## src/rtl/operand_fetch_ctrl.sv

```systemverilog
// Operand fetch sequencer: walks Count addresses from Base_Addr, reads operand pairs and issues them
// to the Booth multiplier over valid/ready. Optional macro ZERO_SKIP_EN drops pairs with a zero operand.
module operand_fetch_ctrl #(
    parameter int unsigned DATA_WIDTH = 9,
    parameter int unsigned ADDR_WIDTH = 4,
    parameter int unsigned READ_LAT   = 1
) (
    input  logic                  Clk,
    input  logic                  Rst,
    input  logic                  Start,
    input  logic [ADDR_WIDTH-1:0] Base_Addr,
    input  logic [ADDR_WIDTH:0]   Count,
    input  logic                  Bank_Sel,
    output logic [ADDR_WIDTH-1:0] Addr,
    output logic                  W_En,
    output logic                  M_Sel,
    input  logic [DATA_WIDTH-1:0] Data1_O,
    input  logic [DATA_WIDTH-1:0] Data2_O,
    output logic [DATA_WIDTH-1:0] Op_A,
    output logic [DATA_WIDTH-1:0] Op_B,
    output logic                  Op_Valid,
    input  logic                  Op_Ready,
    output logic                  Busy,
    output logic                  Done
`ifdef ZERO_SKIP_EN
    ,
    output logic [ADDR_WIDTH:0]   Skip_Cnt
`endif
);

    localparam int unsigned WAIT_W = (READ_LAT == 0) ? 1 : $clog2(READ_LAT + 1);
    localparam logic [WAIT_W-1:0]     WAIT_LAST = WAIT_W'(READ_LAT);
    localparam logic [WAIT_W-1:0]     WAIT_ONE  = WAIT_W'(1);
    localparam logic [ADDR_WIDTH-1:0] ADDR_ONE  = ADDR_WIDTH'(1);
    localparam logic [ADDR_WIDTH:0]   IDX_ONE   = (ADDR_WIDTH + 1)'(1);

    typedef enum logic [1:0] {S_IDLE, S_FETCH, S_ISSUE, S_DONE} state_t;

    state_t                  state_q, state_d;
    logic [ADDR_WIDTH-1:0]   addr_q, addr_d;
    logic                    m_sel_q, m_sel_d;
    logic [DATA_WIDTH-1:0]   op_a_q, op_a_d;
    logic [DATA_WIDTH-1:0]   op_b_q, op_b_d;
    logic                    op_valid_q, op_valid_d;
    logic                    busy_q, busy_d;
    logic                    done_q, done_d;
    logic [ADDR_WIDTH:0]     idx_q, idx_d;
    logic [ADDR_WIDTH:0]     cnt_q, cnt_d;
    logic [WAIT_W-1:0]       wait_q, wait_d;
    logic                    last_pair;
    logic                    skip_pair;

`ifdef ZERO_SKIP_EN
    logic [ADDR_WIDTH:0]     skip_cnt_q, skip_cnt_d;
    assign skip_pair = (Data1_O == '0) || (Data2_O == '0);
    assign Skip_Cnt  = skip_cnt_q;
`else
    assign skip_pair = 1'b0;
`endif

    // idx and Count share ADDR_WIDTH+1 bits so a full 2**ADDR_WIDTH run terminates correctly
    assign last_pair = (idx_q == (cnt_q - IDX_ONE));

    always_comb begin
        state_d    = state_q;
        addr_d     = addr_q;
        m_sel_d    = m_sel_q;
        op_a_d     = op_a_q;
        op_b_d     = op_b_q;
        op_valid_d = op_valid_q;
        idx_d      = idx_q;
        cnt_d      = cnt_q;
        wait_d     = wait_q;
`ifdef ZERO_SKIP_EN
        skip_cnt_d = skip_cnt_q;
`endif
        case (state_q)
            S_IDLE: begin
                if (Start) begin
`ifdef ZERO_SKIP_EN
                    skip_cnt_d = '0;
`endif
                    if (Count != '0) begin
                        state_d = S_FETCH;
                        addr_d  = Base_Addr;
                        cnt_d   = Count;
                        m_sel_d = Bank_Sel;
                        idx_d   = '0;
                        wait_d  = '0;
                    end else begin
                        state_d = S_DONE;
                    end
                end
            end
            S_FETCH: begin
                if (wait_q == WAIT_LAST) begin
                    wait_d = '0;
                    if (skip_pair) begin
                        // Trivially-zero product: advance exactly as if the pair had been accepted
`ifdef ZERO_SKIP_EN
                        skip_cnt_d = skip_cnt_q + IDX_ONE;
`endif
                        if (last_pair) begin
                            state_d = S_DONE;
                        end else begin
                            idx_d  = idx_q + IDX_ONE;
                            addr_d = addr_q + ADDR_ONE;
                        end
                    end else begin
                        op_a_d     = Data1_O;
                        op_b_d     = Data2_O;
                        op_valid_d = 1'b1;
                        state_d    = S_ISSUE;
                    end
                end else begin
                    wait_d = wait_q + WAIT_ONE;
                end
            end
            S_ISSUE: begin
                if (op_valid_q && Op_Ready) begin
                    op_valid_d = 1'b0;
                    if (last_pair) begin
                        state_d = S_DONE;
                    end else begin
                        idx_d   = idx_q + IDX_ONE;
                        addr_d  = addr_q + ADDR_ONE;
                        state_d = S_FETCH;
                    end
                end
            end
            S_DONE: begin
                state_d = S_IDLE;
            end
            default: begin
                state_d = S_IDLE;
            end
        endcase
        busy_d = (state_d != S_IDLE);
        done_d = (state_d == S_DONE);
    end

    always_ff @(posedge Clk) begin
        if (Rst) begin
            state_q    <= S_IDLE;
            addr_q     <= '0;
            m_sel_q    <= 1'b0;
            op_a_q     <= '0;
            op_b_q     <= '0;
            op_valid_q <= 1'b0;
            busy_q     <= 1'b0;
            done_q     <= 1'b0;
            idx_q      <= '0;
            cnt_q      <= '0;
            wait_q     <= '0;
`ifdef ZERO_SKIP_EN
            skip_cnt_q <= '0;
`endif
        end else begin
            state_q    <= state_d;
            addr_q     <= addr_d;
            m_sel_q    <= m_sel_d;
            op_a_q     <= op_a_d;
            op_b_q     <= op_b_d;
            op_valid_q <= op_valid_d;
            busy_q     <= busy_d;
            done_q     <= done_d;
            idx_q      <= idx_d;
            cnt_q      <= cnt_d;
            wait_q     <= wait_d;
`ifdef ZERO_SKIP_EN
            skip_cnt_q <= skip_cnt_d;
`endif
        end
    end

    assign Addr     = addr_q;
    assign W_En     = 1'b0;
    assign M_Sel    = m_sel_q;
    assign Op_A     = op_a_q;
    assign Op_B     = op_b_q;
    assign Op_Valid = op_valid_q;
    assign Busy     = busy_q;
    assign Done     = done_q;

endmodule
```

## config.mk

```make
export PLATFORM = ihp-sg13g2
export DESIGN_NAME = operand_fetch_ctrl
export DESIGN_NICKNAME = d
export VERILOG_FILES = /design/src/rtl/operand_fetch_ctrl.sv
export SDC_FILE = /design/constraint.sdc
export NUM_CORES = 1
export LEC_CHECK = 0
export BUFFER_PORTS_ARGS = -buffer_cell sg13g2_buf_2
export CAP_MARGIN = 5
export CORE_MARGIN = 18
export CORE_UTILIZATION = 50
export DETAILED_ROUTE_END_ITERATION = 7
export PLACE_DENSITY = 0.77
export SLEW_MARGIN = 20
export SYNTH_ARGS = -nofsm -noshare
export SYNTH_HDL_FRONTEND = slang
export SYNTH_SLANG_ARGS = --single-unit
```

## constraint.sdc

```tcl
create_clock -name Clk -period 2.28 [get_ports Clk]
set_clock_uncertainty 0.2 [all_clocks]
set_input_delay 0.228 -clock Clk [delete_from_list [all_inputs] [get_ports Clk]]
set_output_delay 0.228 -clock Clk [all_outputs]
set_load 0.01 [all_outputs]
```

==> results.md, run 1 <==
* Final core occ at a little over two thirds
* Outcome: finished, final reports clean
* Metal2 Wirelength at approximately 4200 um
* Worst-Margin Slew at a little under 0.5 ns
* Crit path launch type: input pin
* Launch point of the critical path: Count[0]
* Total CTS buffers at 9
* DIE AREA at around 0.015 mm^2
* Top FF cell, synth: dfrbpq_1
* Critical path endpoint: idx_q[4]
* First-pass GRT wire length at 11840 um
* DRT iter0 DRCs at just over 90
* Top Ports at between 50 and 60
* Fmax achieved at between 0.5 and 0.6 GHz
* Nets at 385
* Syn Inst Count at roughly 220
* WL final at about 7600 um
* Gr usage total at approximately 7.4%
* Wire length on Metal3 at between 3000 and 4000 um
* First-pass DRT Iterations at 4
* Max-fanout violation count at 0
* WS Path Type: in -> reg
* Worst Reg2Reg Path Length in Cells at 7
* Pwr/cell area at just under 300 mW/mm^2
* Reg2Reg Setup Slack at 0.50 ns
* Area leader, netlist: dfrbpq_1
* Hpwl dp at 5527 um
* Starting Density at between 50% and 60%
* Post-synthesis cell area at about 0.0036 mm^2
* Antenna cells at 0
* Antenna violations before repair at 0
* Routed Antenna Nets at 0
* Largest net degree at the start of global routing at 9
* Max-slew violations at 0
* CTS root buffer: buf_4
* Peak VDD IR at 0.003439 V
* Clock buffer depth at 2
* FF-to-FF End: idx_q[4]
* Worst Setup End Kind: flip-flop
* Period minus WS final at 1.958 ns
* Setup repair bufs after CTS at 0
* YS warnings at 1
* Via density at 5.318
* Row Count at 22
* Max Cap Violations at 0
* Sum of negative setup slack at 0 ns
* Tap cells at 0
* Later-pin clock latency in the skew report at ~0.22 ns
* Gpl congestion at between 0.5 and 0.6
* Yosys reg bits at 39
* Hold Crit Class: in -> reg
* Metal4 WL at between 200 and 250 um
* CTS tree: built
* Count leader, synth: nand2_1
* RSZ-0062 raised after global routing: no
* Uppermost layer routed: Metal5
* Die Ht at between 100 and 150 um
* Crit path arrival time at ~1.9 ns
* Final setup violation count at 0
* Total congestion overflow at 0
* Slew HR at 80.37%
* Area grow syn2layout at 36.18%
* Syn avg cell area at about 16 um^2
* Final Power at roughly 0.0014 W
* Post-route DRC at 0
* Crit Path Max Fanout at 7
* Layout cell share with drive strength beyond 1 at 20.74%
* Synth cell count leaders: 46 x nand2_1, 39 x dfrbpq_1, 35 x a21oi_1, 13 x nor2b_1, 13 x o21ai_1
* Start of the worst register-to-register path: idx_q[3]
* Routed via count at around 1900
* Depth of the CTS H-tree at 3
* LEAKAGE at approximately 160 nW
* Post-synth cell types at 32
* Drt wl/cell at 21.57 um
* Crit share post-route at between 80% and 90%
* Core area at about 0.007 mm^2
* Vias in the first global route at between 1500 and 2000
* Sequential element share of the synthesized area at 53.29%
* CTS sink cnt at 39
* Die W at 120.7 um
* Post-synth top area share at a little over half
* # port buffers at 57
* Worst-path clk slew at about 0.040 ns
* Final Hold Vio Count at 0
* CP required at about 2.2 ns
* Top cells by area, synth: dfrbpq_1 53%, nand2_1 9.3%, a21oi_1 8.9%, nor2b_1 3.3%, o21ai_1 3.3%
-- per-layer routing --
metal	vias up	GRT usage, %
Metal1	1001	-
Metal2	827	19.31
Metal3	42	11.30
Metal4	2	0
Metal5	-	0
-- registers in the layout (all words and copies together), names as in the netlist --
name	flops
Addr	4
Busy	1
Done	1
M_Sel	1
Op_A	9
Op_B	9
Op_Valid	1
cnt_q	5
idx_q	5
state_q	2
wait_q	1
-- how the worst min path moves through the flow --
stage / start / endpoint / slack, ns / cells after the start
6_report: Start / cnt_q[2] / 0.03 / 3
5_1_grt: Start / cnt_q[2] / 0.03 / 3
4_1_cts: Start / cnt_q[2] / 0.02 / 3
3_5_place_dp: Op_B[2] / Op_B[2] / 0.09 / 2
3_3_place_gp: Op_A[5] / Op_A[5] / 0.09 / 2
2_1_floorplan: Rst / state_q[0] / 0.09 / 1
-- critical path, cell delays in order --
cell and delay [ns]:
dlygate4sd3_1 0.36, buf_2 0.09, nor4_2 0.12, nor2b_2 0.21
nor2_2 0.12, a221oi_1 0.34, buf_1 0.22, o21ai_1 0.09
a21oi_1 0.08
-- power breakdown --
group,switching [W],internal (W),total (W)
Combinational,0.0000790,0.0000810,0.000160
Clock,0.000152,0.000146,0.000298
Sequential,0.0000153,0.000959,0.000974
Total,0.000246,0.00119,0.00143
-- layout make-up --
type,instances,area [um^2]
fillers,331,2103
flip-flops and latches,39,1911
multi-input cells,163,1522
repair buffers,92,979.8
tie cells,40,290.3
clock buffers,9,130.6
inverters,8,43.55
clock inverters,1,5.443
-- cells by family after synthesis --
logic type	count (synthesis)	share of synthesized area (%)
multiplexers	6	3.037
other	2	0.4049
AND/OR/NAND/NOR	99	23.58
XOR/XNOR	4	1.619
buffers and inverters	18	3.846
flip-flops	39	53.29
AO/OA/AOI/OAI	54	14.22
-- stage by stage --
stage	worst slack, ns	hold slack [ns]	instances	area (um^2)
final	0.3219	0.03058	352	4883
after global routing	0.1997	0.03286	352	4883
after CTS	0.3383	0.01891	352	4883
after detailed placement	0.4477	0.09017	319	4371
after global placement	0.5345	0.08580	319	4371
after floorplan	0.8530	0.09060	260	3861
-- what timing repair did --
action                                  CTS  global route
hold endpoints to repair                 24             0
hold buffers                             23             0
gates resized for setup                   0             0
endpoints found under the setup margin    0             0
-- placed cells by master (no fill, tap or decap), drive strengths merged, types with 2 or more instances in the layout --
cell,instances
buf,78
nand2,47
dfrbpq,39
tiehi,39
a21oi,36
dlygate4sd3,23
nor2b,14
o21ai,13
nor2,10
inv,9
nand3,8
mux2,6
nor3,6
nand2b,4
xnor2,3
a22oi,3
nor4,3
or3,3
and2,2
Power figures use the tool's default switching activity.
==> run 2, diff against run 1 <==
HOLD_SLACK_MARGIN = 0.1   (was not set)
==> results.md, run 2 (synthesis results as in run 1) <==
* Final core occ at 70.83% (+0.94 points)
* Routed Antenna Nets at 0 (unchanged)
* Top Ports at 59 (unchanged)
* Crit-path cells: dlygate4sd3_1 > buf_2 > nor4_2 > nor2b_2 > nor2_2 > a221oi_1 > buf_1 > o21ai_1 > a21oi_1
* Via density at 5.362 (+0.83%)
* WL final at 7637 um (+0.61%)
* Die W at 120.7 um (unchanged)
* Crit path arrival time at 1.89 ns (+0.04 ns)
* Vias in the first global route at 1923 (+0.63%)
* Crit path launch type: input pin
* CTS root buffer: buf_4
* Row Count at 22 (unchanged)
* First-pass GRT wire length at 11870 um (+0.30%)
* Die Ht at 120.7 um (unchanged)
* FF-to-FF End: idx_q[4]
* Peak VDD IR at 0.003439 V (about the same)
* Worst Setup End Kind: flip-flop
* Antenna cells at 0 (unchanged)
* # port buffers at 57 (unchanged)
* RSZ-0062 raised after global routing: no
* Drt wl/cell at 21.45 um (-0.52%)
* First-pass DRT Iterations at 4 (unchanged)
* DRT iter0 DRCs at 94 (+2.2%)
* Final setup violation count at 0 (unchanged)
* Hpwl dp at 5527 um (unchanged)
* Fill cells at 325 (-1.8%)
* Start of the worst register-to-register path: idx_q[3]
* Final Power at 0.001437 W (+0.33%)
* Crit Path Max Fanout at 7 (unchanged)
* Max Cap Violations at 0 (unchanged)
* Max-slew violations at 0 (unchanged)
* Slowest cell delay on critical path at 0.36 ns (about the same)
* Clock buffer depth at 2 (unchanged)
* Antenna violations before repair at 0 (unchanged)
* Worst Reg2Reg Path Length in Cells at 7 (unchanged)
* Pwr/cell area at 290.4 mW/mm^2 (-0.99%)
* Max-fanout violation count at 0 (unchanged)
* Tap cells at 0 (unchanged)
* Period minus WS final at 1.990 ns (+0.03198 ns)
* Depth of the CTS H-tree at 3 (unchanged)
* Kind of cell adding the most delay to the critical path: buffers and inverters
* Gr usage total at 7.425% (+0.014 points)
* Worst-path clk slew at 0.04 ns (about the same)
* WS Path Type: in -> reg
* Fmax achieved at 0.5025 GHz (-1.6%)
* Final Hold Vio Count at 0 (unchanged)
* Hold Crit Class: reg -> reg
* WP buf/inv at 3 (unchanged)
* Crit share post-route at 87.28% (+1.4 points)
* Largest net degree at the start of global routing at 9 (unchanged)
* Nets at 389 (+1.0%)
* Slew HR at 80.34% (about the same)
* Cell depth of the worst setup path at 9 (unchanged)
* Routed via count at 1909 (+2.0%)
* Reg2Reg Setup Slack at 0.50 ns (about the same)
* Layout cell share with drive strength beyond 1 at 20.51% (-0.23 points)
* Post-route DRC at 0 (unchanged)
* Setup repair bufs after CTS at 0 (unchanged)
* Launch point of the critical path: Count[3]
* Slowest cell on crit path: dlygate4sd3_1
* Most frequent cells in the layout: 57 x buf_2, 46 x nand2_1, 39 x dfrbpq_1, 39 x tiehi, 35 x a21oi_1
* Total CTS buffers at 9 (unchanged)
* Later-pin clock latency in the skew report at 0.22 ns (about the same)
* CP required at 2.18 ns (about the same)
* Core area at 0.006985 mm^2 (unchanged)
* CTS sink cnt at 39 (unchanged)
* DIE AREA at 0.01456 mm^2 (unchanged)
* CTS tree: built
* Sum of negative setup slack at 0 ns (unchanged)
* Total congestion overflow at 0 (unchanged)
* Critical path endpoint: idx_q[4]
* Commonest non-fill, non-tap cell in the layout: buf_2
* Area grow syn2layout at 38.01%
* Worst-Margin Slew at 0.4929 ns (+0.0006573 ns)
* Gpl congestion at 0.5249 (unchanged)
* Outcome: finished, final reports clean
* Starting Density at 51.32% (unchanged)
* LEAKAGE at 160.0 nW (-1.5%)
## run 2: worst min path at each step
stage | cells after the start | slack [ns] | endpoint | startpoint
2_1_floorplan | 1 | 0.09 | state_q[0] | Rst
3_3_place_gp | 2 | 0.09 | Op_A[5] | Op_A[5]
3_5_place_dp | 2 | 0.09 | Op_B[2] | Op_B[2]
4_1_cts | 2 | 0.10 | Op_B[2] | Op_B[2]
5_1_grt | 4 | 0.10 | Addr[0] | Base_Addr[0]
6_report | 2 | 0.10 | Op_B[0] | Op_B[0]
## run 2: timing repair
| item | CTS | global route |
|---|---|---|
| hold buffers | 27 | 0 |
| resized for setup | 0 | 0 |
| endpoints found under the hold margin | 28 | 0 |
## run 2: worst min-delay path, delay by kind of cell (launching register included)
kind | cells | cell delay (ns)
AOI/OAI and AO/OA | 1 | 0.05
DFF | 1 | 0.18
and+or+nand+nor | 1 | 0.03
## run 2: where the power goes
group | switching [W] | internal (W) | total, W
sequential | 0.0000153 | 0.000959 | 0.000974
combinational | 0.0000794 | 0.0000849 | 0.000164
clock | 0.000152 | 0.000146 | 0.000298
total | 0.000247 | 0.00119 | 0.00144
## run 2: final cells by class
cell class / instances / area, um^2 / area share, %
clock buffers: 9 / 130.6 / 2.640
clock inverters: 1 / 5.443 / 0.1100
inverters: 8 / 43.55 / 0.8801
multi-input cells: 163 / 1522 / 30.77
flip-flops and latches: 39 / 1911 / 38.61
tie cells: 40 / 290.3 / 5.867
repair buffers: 96 / 1045 / 21.12
## run 2: routing by layer
| layer | track usage [%] | wire length (um) | vias up |
|---|---|---|---|
| Metal5 | 0 | 3 | - |
| Metal4 | 0 | 324 | 2 |
| Metal3 | 11.25 | 3213 | 55 |
| Metal2 | 19.44 | 4096 | 843 |
| Metal1 | - | - | 1009 |
## run 2: metrics by stage
step	hold slack (ns)	area [um^2]	setup slack (ns)	cells
final	0.1010	4948	0.2899	356
after global routing	0.1014	4948	0.1572	356
after CTS	0.1028	4948	0.3105	356
after detailed placement	0.09017	4371	0.4477	319
after global placement	0.08580	4371	0.5345	319
after floorplan	0.09060	3861	0.8530	260
